--- src/rtl/piso_serializer.sv ---
// Parallel-in / serial-out word serializer with a one-word holding register
// and an optional idle gap between frames.
module piso_serializer #(
  parameter int WIDTH     = 24,
  parameter int MSB_FIRST = 0,
  parameter int GAP       = 0
) (
  input  logic             sys_clk,
  input  logic             rst_n,
  input  logic             load_valid,
  input  logic [WIDTH-1:0] load_data,
  output logic             load_ready,
  output logic             serial,
  output logic             serial_valid,
  output logic             frame_start,
  output logic             frame_done,
  output logic             busy
);
  localparam int              CW       = $clog2(WIDTH + 1);
  localparam logic [CW-1:0]   LAST_BIT = CW'(WIDTH - 1);
  localparam logic [3:0]      GAP_LAST = 4'(GAP - 1);
  localparam int              OUT_BIT  = (MSB_FIRST != 0) ? WIDTH - 1 : 0;

  typedef enum logic [1:0] {ST_IDLE, ST_SHIFT, ST_GAP} state_e;

  state_e           state_q, state_d;
  logic [WIDTH-1:0] shift_q, shift_d;
  logic [WIDTH-1:0] hold_q, hold_d;
  logic             hold_full_q, hold_full_d;
  logic [CW-1:0]    bit_cnt_q, bit_cnt_d;
  logic [3:0]       gap_cnt_q, gap_cnt_d;
  logic [WIDTH-1:0] shift_adv;
  logic             xfer, last_bit;

  assign load_ready   = !hold_full_q;
  assign xfer         = load_valid && !hold_full_q;
  assign serial_valid = (state_q == ST_SHIFT);
  assign last_bit     = serial_valid && (bit_cnt_q == LAST_BIT);
  assign serial       = serial_valid && shift_q[OUT_BIT];
  assign frame_start  = serial_valid && (bit_cnt_q == '0);
  assign frame_done   = last_bit;
  assign busy         = (state_q != ST_IDLE) || hold_full_q;
  assign shift_adv    = (MSB_FIRST != 0) ? {shift_q[WIDTH-2:0], 1'b0}
                                         : {1'b0, shift_q[WIDTH-1:1]};

  always_comb begin
    state_d     = state_q;
    shift_d     = shift_q;
    hold_d      = hold_q;
    hold_full_d = hold_full_q;
    bit_cnt_d   = bit_cnt_q;
    gap_cnt_d   = gap_cnt_q;
    // Default: an accepted word parks in the holding register; the idle
    // branch below overrides this when the shifter can take it directly.
    if (xfer) begin
      hold_d      = load_data;
      hold_full_d = 1'b1;
    end
    case (state_q)
      ST_IDLE: begin
        if (hold_full_q) begin
          shift_d     = hold_q;
          hold_full_d = 1'b0;
          bit_cnt_d   = '0;
          state_d     = ST_SHIFT;
        end else if (xfer) begin
          shift_d     = load_data;
          hold_d      = hold_q;
          hold_full_d = 1'b0;
          bit_cnt_d   = '0;
          state_d     = ST_SHIFT;
        end
      end
      ST_SHIFT: begin
        shift_d   = shift_adv;
        bit_cnt_d = bit_cnt_q + 1'b1;
        if (last_bit) begin
          bit_cnt_d = '0;
          if (GAP != 0) begin
            gap_cnt_d = '0;
            state_d   = ST_GAP;
          end else if (hold_full_q) begin
            shift_d     = hold_q;
            hold_full_d = 1'b0;
          end else begin
            state_d = ST_IDLE;
          end
        end
      end
      ST_GAP: begin
        if (gap_cnt_q == GAP_LAST) begin
          gap_cnt_d = '0;
          if (hold_full_q) begin
            shift_d     = hold_q;
            hold_full_d = 1'b0;
            state_d     = ST_SHIFT;
          end else begin
            state_d = ST_IDLE;
          end
        end else begin
          gap_cnt_d = gap_cnt_q + 4'd1;
        end
      end
      default: state_d = ST_IDLE;
    endcase
  end

  always_ff @(posedge sys_clk or negedge rst_n) begin
    if (!rst_n) begin
      state_q     <= ST_IDLE;
      shift_q     <= '0;
      hold_q      <= '0;
      hold_full_q <= 1'b0;
      bit_cnt_q   <= '0;
      gap_cnt_q   <= '0;
    end else begin
      state_q     <= state_d;
      shift_q     <= shift_d;
      hold_q      <= hold_d;
      hold_full_q <= hold_full_d;
      bit_cnt_q   <= bit_cnt_d;
      gap_cnt_q   <= gap_cnt_d;
    end
  end
endmodule

--- config.mk ---
export PLATFORM = ihp-sg13g2
export DESIGN_NAME = piso_serializer
export DESIGN_NICKNAME = d
export VERILOG_FILES = /design/src/rtl/piso_serializer.sv
export SDC_FILE = /design/constraint.sdc
export NUM_CORES = 1
export LEC_CHECK = 0
export BUFFER_PORTS_ARGS = -buffer_cell sg13g2_buf_2
export CAP_MARGIN = 20
export CORE_UTILIZATION = 35
export DETAILED_ROUTE_END_ITERATION = 12
export PLACE_DENSITY_LB_ADDON = 0.2
export SLEW_MARGIN = 25
export SYNTH_ARGS = -nofsm -noshare
export SYNTH_HDL_FRONTEND = slang
export SYNTH_SLANG_ARGS = --single-unit
--- constraint.sdc ---
create_clock -name sys_clk -period 1.2 [get_ports sys_clk]
set_input_delay 0.24 -clock sys_clk [delete_from_list [all_inputs] [get_ports sys_clk]]
set_output_delay 0.24 -clock sys_clk [all_outputs]
set_load 0.05 [all_outputs]
# Word-level counts from Yosys, hierarchy flattened
# Index checks and enable logic that the tools add are counted.
[totals]
ff_bits = 60
out_inout_bits = 6
inputBits = 27
wordCells = 62
[op_classes]
mux = 30
n_reduce_logical = 14
n_eq_ne = 10
n_addsub = 2
[ops]
columns = ["cell", "n"]
rows = [
  ["24-bit two-way mux", 10],
  ["24-bit one-hot mux with 3 select lines", 1],
  ["5-bit two-way mux", 3],
  ["2-bit two-way mux", 5],
  ["5-bit one-hot mux with 2 select lines", 1],
  ["4-bit AND reduction", 2],
  ["1-bit two-way mux", 7],
  ["2-bit inequality test (second input constant)", 3],
  ["3-bit inequality test (second input constant)", 2],
  ["2-bit one-hot mux with 3 select lines", 1],
  ["5-bit by 1-bit adder with 5-bit output (second input constant)", 1],
  ["5-bit == test (second input constant)", 1],
  ["5-bit logical NOT", 1],
  ["4-bit by 1-bit adder with 4-bit output (second input constant)", 1],
  ["4-bit == test (second input constant)", 1],
  ["1-bit logical AND", 4],
  ["4-bit two-way mux", 1],
  ["2-bit nonzero test", 2],
  ["1-bit one-hot mux with 3 select lines", 1],
  ["3-bit nonzero test", 1],
  ["2-bit by 1-bit == test with 1-bit output (second input constant)", 1],
  ["2-bit == test (second input constant)", 1],
  ["2-bit logical NOT", 1],
  ["2-bit by 1-bit inequality test with 1-bit output (second input constant)", 1],
  ["3 further kinds", 3],
]

# Depth between registers and ports, before layout
# Gate-level depths: netlist of the first run.
[logic_depth]
word_depth = 6
mapped_depth = 7
depth_no_buf = 4

# Worst setup path before layout of the first run
# OpenSTA, ideal clock, no wires.
[synth_path]
path_type = "register -> register"
startpoint = "reg state_q[0]"
endpoint = "reg state_q[0]"
slack_ns = -0.176
path_buffers = 2
t_arrival_ns = 1.236
path_stages_with_launch = 6
required_ns = 1.060
path_cell_list = "dfrbpq_1 -> buf_2 -> buf_2 -> nand3_1 -> nor2_1 -> a21oi_1"
[synth_between]
elab_chain_len = 4
elab_cells_between_ends = 10
[synth_rtl]
columns = ["element", "line", "source"]
rows = [
  ["start: declaration", "26", "state_e state_q, state_d;"],
  ["start signal: assignment", "117", "state_q <= state_d;"],
  ["2-bit by 1-bit == test with 1-bit output", "37", "assign serial_valid = (state_q == ST_SHIFT);"],
  ["1-bit logical AND", "38", "assign last_bit = serial_valid && (bit_cnt_q == LAST_BIT);"],
  ["via frame_done", "16", "output logic frame_done,"],
  ["2-bit by 1-bit inequality test with 1-bit output (no line)", "n/a", ""],
  ["4-bit AND reduction (no line)", "n/a", ""],
]
# The timed path passes the listed nets, and every way through them passes these cells.
# A chain may end at the register's enable or synchronous reset.

# Worst setup path after layout of the first run
[layout_path]
startpoint = "reg state_q[0]"
endpoint = "out frame_start"
[layout_between]
elab_chain_len = 2
[layout_rtl]
columns = ["element", "line", "source"]
rows = [
  ["2-bit by 1-bit == test with 1-bit output", "37", ""],
  ["1-bit logical AND", "40", "assign frame_start = serial_valid && (bit_cnt_q == '0);"],
  ["end: declaration", "15", "output logic frame_start,"],
]
# Every way passes these cells.

==> reports/results.ini, run 1 <==
[routing]
num_vias = 2268
drc = 0
viasPerCell = 6.06
drtAntennaViolNets = 0
dr_wl_metal4_um = 100
wirelength_um = 9460
wl_per_cell_um = 25.3
wl_metal3_um = 4360
wl_metal2_um = 5000
firstDrtPassIters = 4
drt_iter0_drc = 128

[timing]
fmax_mhz = 855
finClkSkew_ns = 0.00449
max_slew_margin_pct = 90.6
rsz0062_at_grt = true
drv_slew = 0
worst_pin_slew_ns = 0.237
finalWorstPathRequiredPeriod_ns = 1.17
hold_violations = 0
drv_fanout = 0
period_share_pct = 97.5
setup_viol = 0
hold-worst-slack_ns = 0.191

[power]
ir_drop_v = 0.00701
p_leak_nw = 543
powerDensity_nw_per_um2 = 932

[synthesis]
netlist_instances = 293
synth_largest_area_cell = dfrbpq_1
synth_area_leaders = dfrbpq_1 53%, mux2_1 8.9%, o21ai_1 7.6%
yosysUniqueCellTypes = 23
ys_warn_count = 1
yosys-top-cells-count = 55 x dfrbpq_1, 43 x o21ai_1, 37 x nor2_1
yosysMostFrequentCell = dfrbpq_1
ys_ff_latch = 55
synth_area_per_cell_um2 = 17.5
yosys_most_used_dff = dfrbpq_1
synth_top_area_share_pct = 52.7
yosysSeqAreaShare_pct = 52.7
synth_area_um2 = 5120
syn-num-nets = 320

[placed_design]
gp_congestion = 0.466
dp_hpwl_um = 7160
portBuffers = 32
place_inst = 350

[die]
dieArea_um2 = 24300
n_tap_cell = 0
die_y_um = 156
io_pins = 33
num_rows = 31
die_x_um = 156
core_um2 = 14100
initial_core_util_pct = 36.3

[worst_setup_path]
crit_family = simple AND/OR/NAND/NOR gates
crit_path_top_delay_cell = dfrbpq_2
cp_num_buf_inv = 2
cp-end-kind = output port
crit_required_ns = 0.96
cp_cell_sequence = buf_1 > nand2b_1 > nor3_2 > and2_2 > buf_8
slowest_delay_ns = 0.24
cp.arrival_ns = 0.93
path_max_fanout = 7
start_kind = flop
crit_type = flop to output port

[cts]
cts.sinks = 55
cts_tree = built
clkLatencyLatePin_ns = 0.24
cts.clk_slew.worst_paths_ns = 0.05
cts_buffers = 9
clockBufferDepth = 2
holdBufCountCts = 0
h-tree-depth = 3
cts_root_buf = buf_4

[final_layout]
syn_to_final_growth_pct = 15.0
fin_cells = 374
nets = 396
drive_above_1_share_pct = 21.1
antenna_cells = 0

[global_routing]
grt_pass1_vias = 2398
grt_pass1_wl_um = 15200
grt_max_degree = 9
grt_overflow_total = 0
gr-usage-all-layers_pct = 5.57
antenna_found_initial = 0

[run]
drv_cap = 0

[run_status]
outcome = complete, no violations

[min_path]
min-delay-path-class = input pin to flop

## state kept, by name, summed over array words and instances (netlist names)
signal,cells
bit_cnt_q,5
state_q,1
shift_q,24
hold_q,24
hold_full_q,1
## worst paths after layout
path	startpoint	to	slack, ns	cells past startpoint
worst min register to register	hold_q[5]$_DFFE_PN0P_	shift_q[5]$_DFFE_PN0P_	0.29	2
max in group asynchronous	rst_n	shift_q[22]$_DFFE_PN0P_	0.63	3
worst min-delay path	load_data[0]	hold_q[0]$_DFFE_PN0P_	0.19	2
worst max register to register	bit_cnt_q[3]$_DFFE_PN0P_	shift_q[22]$_DFFE_PN0P_	0.15	6
worst max-delay path	state_q[0]$_DFFE_PN0P_	frame_start	0.03	5
min in group asynchronous	rst_n	shift_q[4]$_DFFE_PN0P_	0.23	1
## worst reg2reg max path, delay by kind of cell, from the launching register on
family                 cells  stage delay (ns)
flip-flops                 1             0.18
AND/OR/NAND/NOR            2             0.26
buffers and inverters      2             0.28
AO/OA/AOI/OAI              2             0.19
## where the power goes
part,switching [W],internal [W]
Sequential,0.000275,0.00340
Clock,0.000414,0.000335
Combinational,0.000483,0.000581
## through the flow
stage | area, um2 | setup slack (ns) | total power [W] | TNS [ns] | util [%]
3_5_place_dp | 5570 | 0.0290 | 0.00472 | 0 | 39.5
6_report | 5890 | 0.0303 | 0.00549 | 0 | 41.7
3_3_place_gp | 5570 | 0.0348 | 0.00469 | 0 | 39.5
5_1_grt | 5890 | -0.0505 | 0.00576 | -0.0924 | 41.7
4_1_cts | 5800 | 0.000207 | 0.00550 | 0 | 41.1
2_1_floorplan | 5130 | 0.0647 | 0.00439 | 0 | -
## cell usage in the layout (no fill, tap or decap)
| master | synthesis | final |
|---|---|---|
| nor3_2 | 0 | 1 |
| dfrbpq_1 | 55 | 53 |
| dfrbpq_2 | 0 | 2 |
| nand2_2 | 7 | 7 |
| nor2_2 | 1 | 2 |
| buf_1 | 8 | 39 |
| a21o_1 | 1 | 1 |
| a21oi_1 | 4 | 4 |
| nand3b_1 | 12 | 12 |
| nand3_1 | 5 | 5 |
| nand2_1 | 7 | 7 |
| nor2_1 | 37 | 36 |
| or2_2 | 0 | 1 |
| nand2b_1 | 4 | 4 |
| and2_2 | 0 | 2 |
| mux2_1 | 25 | 25 |
| nor2b_1 | 1 | 1 |
| or2_1 | 2 | 1 |
| buf_8 | 3 | 6 |
| inv_1 | 27 | 28 |
| buf_4 | 5 | 17 |
| buf_2 | 6 | 41 |
| a22oi_1 | 34 | 34 |
| nor3_1 | 3 | 2 |
| o21ai_1 | 43 | 43 |
## cell type report
type	instances	area, um2
fillers	885	8230
flip-flops and latches	55	2700
multi-input cells	188	1990
repair buffers	88	869
clock buffers	15	174
inverters	27	147
clock inverters	1	5.44
## timing repair
item	4_1_cts	5_1_grt
cloned	0	0
endpoints found under the setup margin	3	24
endpoints found under the hold margin	0	0
pin swaps	1	3
setup buffers	2	8
gates resized for setup	8	9
## cells by family (layout without fill, tap and decap cells)
kind of cell / count (synthesis) / in the layout / synth area share, %
AO/OA/AOI/OAI: 82 / 82 / 15.8
AND/OR/NAND/NOR: 81 / 81 / 13.9
flip-flops: 55 / 55 / 52.7
buffers and inverters: 50 / 131 / 8.76
multiplexers: 25 / 25 / 8.86
## per-layer routing
layer	up-vias	share of wire, %	global-route usage, %
Metal3	26	46	9.57
Metal1	1210	-	-
Metal5	-	0	0
Metal4	0	1.1	0
Metal2	1032	53	13.1
Note: power is estimated with default switching activity, not from simulation.
==> run 2, diff against run 1 <==
--- a/config.mk
+++ b/config.mk
@@ -7,6 +7,8 @@
 export LEC_CHECK = 0
 export BUFFER_PORTS_ARGS = -buffer_cell sg13g2_buf_2
 export CAP_MARGIN = 20
+export CORE_ASPECT_RATIO = 1.2
+export CORE_MARGIN = 25
 export CORE_UTILIZATION = 35
 export DETAILED_ROUTE_END_ITERATION = 12
 export PLACE_DENSITY_LB_ADDON = 0.2
==> reports/results.ini, run 2 (synthesis gave the netlist of run 1 again) <==
[timing]
drv_fanout = 0
drv_slew = 0
period_share_pct = 94.7
hold-worst-slack_ns = 0.195
setup_viol = 0
hold_violations = 0
fin_tns_setup_ns = 0
finClkSkew_ns = 0.00806
finalWorstPathRequiredPeriod_ns = 1.14
max_slew_margin_pct = 84.8
fmax_mhz = 880
worst_pin_slew_ns = 0.382

[worst_setup_path]
crit_family = simple AND/OR/NAND/NOR gates
r2r_cells = 7
cp_num_buf_inv = 2
cp_cell_sequence = nand3b_1 > buf_1 > nor2_2 > buf_8
r2r_slack_ns = 0.11
slowest_delay_ns = 0.21
cp-end-kind = output port
worst_r2r_endpoint = shift_q[6]$_DFFE_PN0P_
crit_required_ns = 0.96
start_kind = flop
cp.arrival_ns = 0.90
path_max_fanout = 5
timing.rr.start = bit_cnt_q[3]$_DFFE_PN0P_
crit_type = flop to output port
crit_path_top_delay_cell = dfrbpq_1

[final_layout]
final_common_cell = dfrbpq_1
drive_above_1_share_pct = 19.8
regArea_um2 = 2700
multi_input_area_um2 = 1990
nets = 392
reg.largest.list = hold_q (24), shift_q (24), bit_cnt_q (5)
antenna_cells = 0
utilization_pct = 40.6
syn_to_final_growth_pct = 12.0
mostFrequentLayoutCells = 52 x dfrbpq_1, 43 x o21ai_1, 40 x buf_2
fill_cells = 891

[power]
powerDensity_nw_per_um2 = 929
power_frac_clock_pct = 12.4
p_leak_nw = 551
p_sw_share_pct = 20.7
ir_drop_v = 0.00835
power.switching_w = 0.00110
seqPwrFrac_pct = 69.3
p_int_w = 0.00422
comb_power_share_pct = 18.3

[placed_design]
dp_hpwl_um = 7240
portBuffers = 32
gp_congestion = 0.482

[global_routing]
antenna_found_initial = 0
grt_overflow_total = 0
grt_pass1_vias = 2374
grt_max_degree = 9
grt_pass1_wl_um = 15000
gr-usage-all-layers_pct = 4.52

[die]
die_y_um = 182
dieArea_um2 = 29300
initial_core_util_pct = 36.2
n_tap_cell = 0
io_pins = 33
num_rows = 34
die_x_um = 160
core_um2 = 14100

[run]
drv_cap = 0

[cts]
clkLatencyLatePin_ns = 0.24
cts.sinks = 55
holdBufCountCts = 0
clockBufferDepth = 2
h-tree-depth = 3
cts_tree = built
cts_buffers = 9
cts.clk_slew.worst_paths_ns = 0.05
cts_root_buf = buf_4

[run_status]
outcome = complete, no violations

[routing]
dr_wl_metal4_um = 150
wl_per_cell_um = 25.6
drtAntennaViolNets = 0
drc = 0
firstDrtPassIters = 4
drt_iter0_drc = 102
viasPerCell = 6.06
num_vias = 2207
wl_metal2_um = 5210
wl_metal3_um = 3960
wirelength_um = 9320

[min_path]
min_from = load_data[16]
holdPathEnd = hold_q[16]$_DFFE_PN0P_
min-delay-path-class = input pin to flop
holdPathStages = 2

[run 2: cell types whose count changed in the layout (fill, tap and decap cells not counted)]
| cell | before | now |
|---|---|---|
| or2_2 | 1 | 0 |
| buf_1 | 39 | 36 |
| buf_8 | 6 | 2 |
| buf_4 | 17 | 15 |
| buf_2 | 41 | 40 |
| dfrbpq_1 | 53 | 52 |
| or2_1 | 1 | 2 |
| dfrbpq_2 | 2 | 3 |
[run 2: timing repair]
| item | in CTS | in global routing |
|---|---|---|
| pin swaps | 2 | 1 |
| setup endpoints to repair | 2 | 10 |
| setup buffers | 2 | 1 |
| gates resized for setup | 2 | 9 |
[run 2: final cells by class]
cell class	instances	area share, %
sequential	55	47.1
multi-input combinational	188	34.7
timing repair buffer	84	13.2
inverter	27	2.56
clock buffer	9	2.28
clock inverter	1	0.0950
[run 2: metrics by stage]
step	cell area (um2)	total power, W	worst slack [ns]	instances
after floorplan	5130	0.00439	0.0647	293
after global placement	5530	0.00466	0.0860	352
after detailed placement	5530	0.00467	0.0703	352
after CTS	5690	0.00535	0.00844	363
after global routing	5730	0.00560	-0.0198	364
final	5730	0.00533	0.0640	364
[run 2: metal layers]
metal | vias to the layer above | part of all wire [%] | global-route usage [%]
Metal1 | 1195 | - | -
Metal2 | 983 | 56 | 11.7
Metal3 | 29 | 42 | 6.85
Metal4 | 0 | 1.6 | 0.0615
Metal5 | - | 0 | 0
[run 2: worst max path at each step]
stage                     depth (start not counted)                      from                 endpoint  slack [ns]
final                                             4  bit_cnt_q[3]$_DFFE_PN0P_               frame_done        0.06
after global routing                              4  bit_cnt_q[3]$_DFFE_PN0P_               frame_done       -0.02
after CTS                                         3    state_q[0]$_DFFE_PN0P_                   serial       0.008
after detailed placement                          6  bit_cnt_q[2]$_DFFE_PN0P_  shift_q[15]$_DFFE_PN0P_        0.07
after global placement                            5  bit_cnt_q[2]$_DFFE_PN0P_  shift_q[18]$_DFFE_PN0P_        0.09
after floorplan                                   4    state_q[0]$_DFFE_PN0P_                   serial        0.06
[run 2: power groups by stage]
stage               clock network, W  logic [W]  registers, W
finish                      0.000663   0.000974       0.00369
CTS                         0.000693   0.000969       0.00369
floorplan                          0   0.000765       0.00363
global route                0.000754    0.00109       0.00376
global placement                   0   0.000941       0.00372
detailed placement                 0   0.000957       0.00372
[run 2: worst reg2reg max path, delay by kind of cell, from the launching register on]
kind / cells / stage delay (ns)
flops: 1 / 0.21
buf+inv: 3 / 0.36
compound gates: 2 / 0.18
simple gates: 2 / 0.22
==> run 3, diff against run 2 <==
--- a/config.mk
+++ b/config.mk
@@ -9,7 +9,7 @@
 export CAP_MARGIN = 20
 export CORE_ASPECT_RATIO = 1.2
 export CORE_MARGIN = 25
-export CORE_UTILIZATION = 35
+export CORE_UTILIZATION = 58
 export DETAILED_ROUTE_END_ITERATION = 12
 export PLACE_DENSITY_LB_ADDON = 0.2
 export SLEW_MARGIN = 25
==> reports/results.ini, run 3 (synthesis gave the netlist of run 1 again) <==
[die]
initial_core_util_pct = 61.3
core_um2 = 8350
n_tap_cell = 0
die_x_um = 136
num_rows = 26
dieArea_um2 = 20800
die_y_um = 153
io_pins = 33

[final_layout]
mostFrequentLayoutCells = 53 x buf_1, 49 x dfrbpq_1, 43 x o21ai_1
fin_cells = 377
reg.largest.list = hold_q (24), shift_q (24), bit_cnt_q (5)
antenna_cells = 0
fill_cells = 387
syn_to_final_growth_pct = 14.2
final_common_cell = buf_1
drive_above_1_share_pct = 19.1
utilization_pct = 70.0
nets = 399

[cts]
clockBufferDepth = 2
h-tree-depth = 3
cts_root_buf = buf_4
cts.clk_slew.worst_paths_ns = 0.05
cts_buffers = 9
cts_tree = built
cts.sinks = 55
holdBufCountCts = 0
clkLatencyLatePin_ns = 0.24

[timing]
max_slew_margin_pct = 84.8
drv_fanout = 0
period_share_pct = 96.1
hold_violations = 0
drv_slew = 0
finalWorstPathRequiredPeriod_ns = 1.15
setup_viol = 0
hold-worst-slack_ns = 0.193
finClkSkew_ns = 0.00543
rsz0062_at_grt = true
fmax_mhz = 867
worst_pin_slew_ns = 0.381

[placed_design]
portBuffers = 32
dp_hpwl_um = 6970
gp_congestion = 0.498
place_inst = 347

[min_path]
min-delay-path-class = input pin to flop

[routing]
wl_metal3_um = 3940
drc = 0
dr_wl_metal4_um = 266
drt_iter0_drc = 192
viasPerCell = 6.09
wl_metal2_um = 5060
wl_per_cell_um = 24.6
firstDrtPassIters = 4
wirelength_um = 9270
num_vias = 2297
drtAntennaViolNets = 0

[worst_setup_path]
cp.arrival_ns = 0.91
cp-end-kind = output port
crit_type = flop to output port
path_max_fanout = 4
crit_required_ns = 0.96
start_kind = flop

[global_routing]
grt_pass1_vias = 2306
antenna_found_initial = 0
gr-usage-all-layers_pct = 6.39
grt_overflow_total = 0
grt_max_degree = 9
grt_pass1_wl_um = 14800

[power]
powerDensity_nw_per_um2 = 944
p_leak_nw = 192
ir_drop_v = 0.0112

[run]
drv_cap = 0

[run_status]
outcome = complete, no violations

[run 3: cell types whose count changed in the layout (fill, tap and decap cells not counted), sizes merged]
| cell | change |
|---|---|
| buf | +13 |
[run 3: worst max-delay path: stages (launching register included)]
cell,delay (ns)
dfrbpq_2,0.20
nand3b_1,0.13
buf_2,0.12
nor2_2,0.11
buf_8,0.12
[run 3: metal layers]
layer,track usage (%),vias to the layer above,share of wire [%]
Metal1,-,1215,-
Metal2,16.7,1033,55
Metal3,9.53,49,43
Metal4,0,0,2.9
Metal5,0,-,0
[run 3: report_power, final]
part / internal, W / switching, W / total, W
combinational: 0.000589 / 0.000487 / 0.00108
sequential: 0.00341 / 0.000288 / 0.00370
clock: 0.000335 / 0.000411 / 0.000746
total: 0.00433 / 0.00119 / 0.00552
[run 3: metrics by stage]
step	power (W)	setup TNS (ns)	setup WS [ns]	cell area (um2)
2_1_floorplan	0.00439	0	0.0647	5130
3_3_place_gp	0.00463	0	0.121	5510
3_5_place_dp	0.00469	0	0.102	5510
4_1_cts	0.00545	0	0.00564	5760
5_1_grt	0.00578	-0.0517	-0.0230	5850
6_report	0.00552	0	0.0466	5850
[run 3: layout make-up]
class	count	area, um2	share of cell area, %
inverters	27	147	2.51
clock inverters	1	5.44	0.0931
multi-input cells	188	2000	34.1
clock buffers	15	174	2.98
repair buffers	91	818	14.0
flip-flops and latches	55	2710	46.3
[run 3: final timing paths]
check	start	slack, ns	depth (start not counted)	endpoint
setup / recovery	bit_cnt_q[3]$_DFFE_PN0P_	0.05	4	frame_done
max in group asynchronous	rst_n	0.65	3	hold_q[9]$_DFFE_PN0P_
min in group asynchronous	rst_n	0.25	1	shift_q[12]$_DFFE_PN0P_
hold / removal	load_data[12]	0.19	2	hold_q[12]$_DFFE_PN0P_
setup reg to reg	state_q[0]$_DFFE_PN0P_	0.06	10	bit_cnt_q[2]$_DFFE_PN0P_
hold reg to reg	hold_q[5]$_DFFE_PN0P_	0.28	2	shift_q[5]$_DFFE_PN0P_
[run 3: timing repair]
| item | CTS | global route |
|---|---|---|
| pin swaps | 1 | 3 |
| gates resized for setup | 3 | 10 |
| endpoints found under the setup margin | 2 | 8 |
| setup buffers | 8 | 7 |
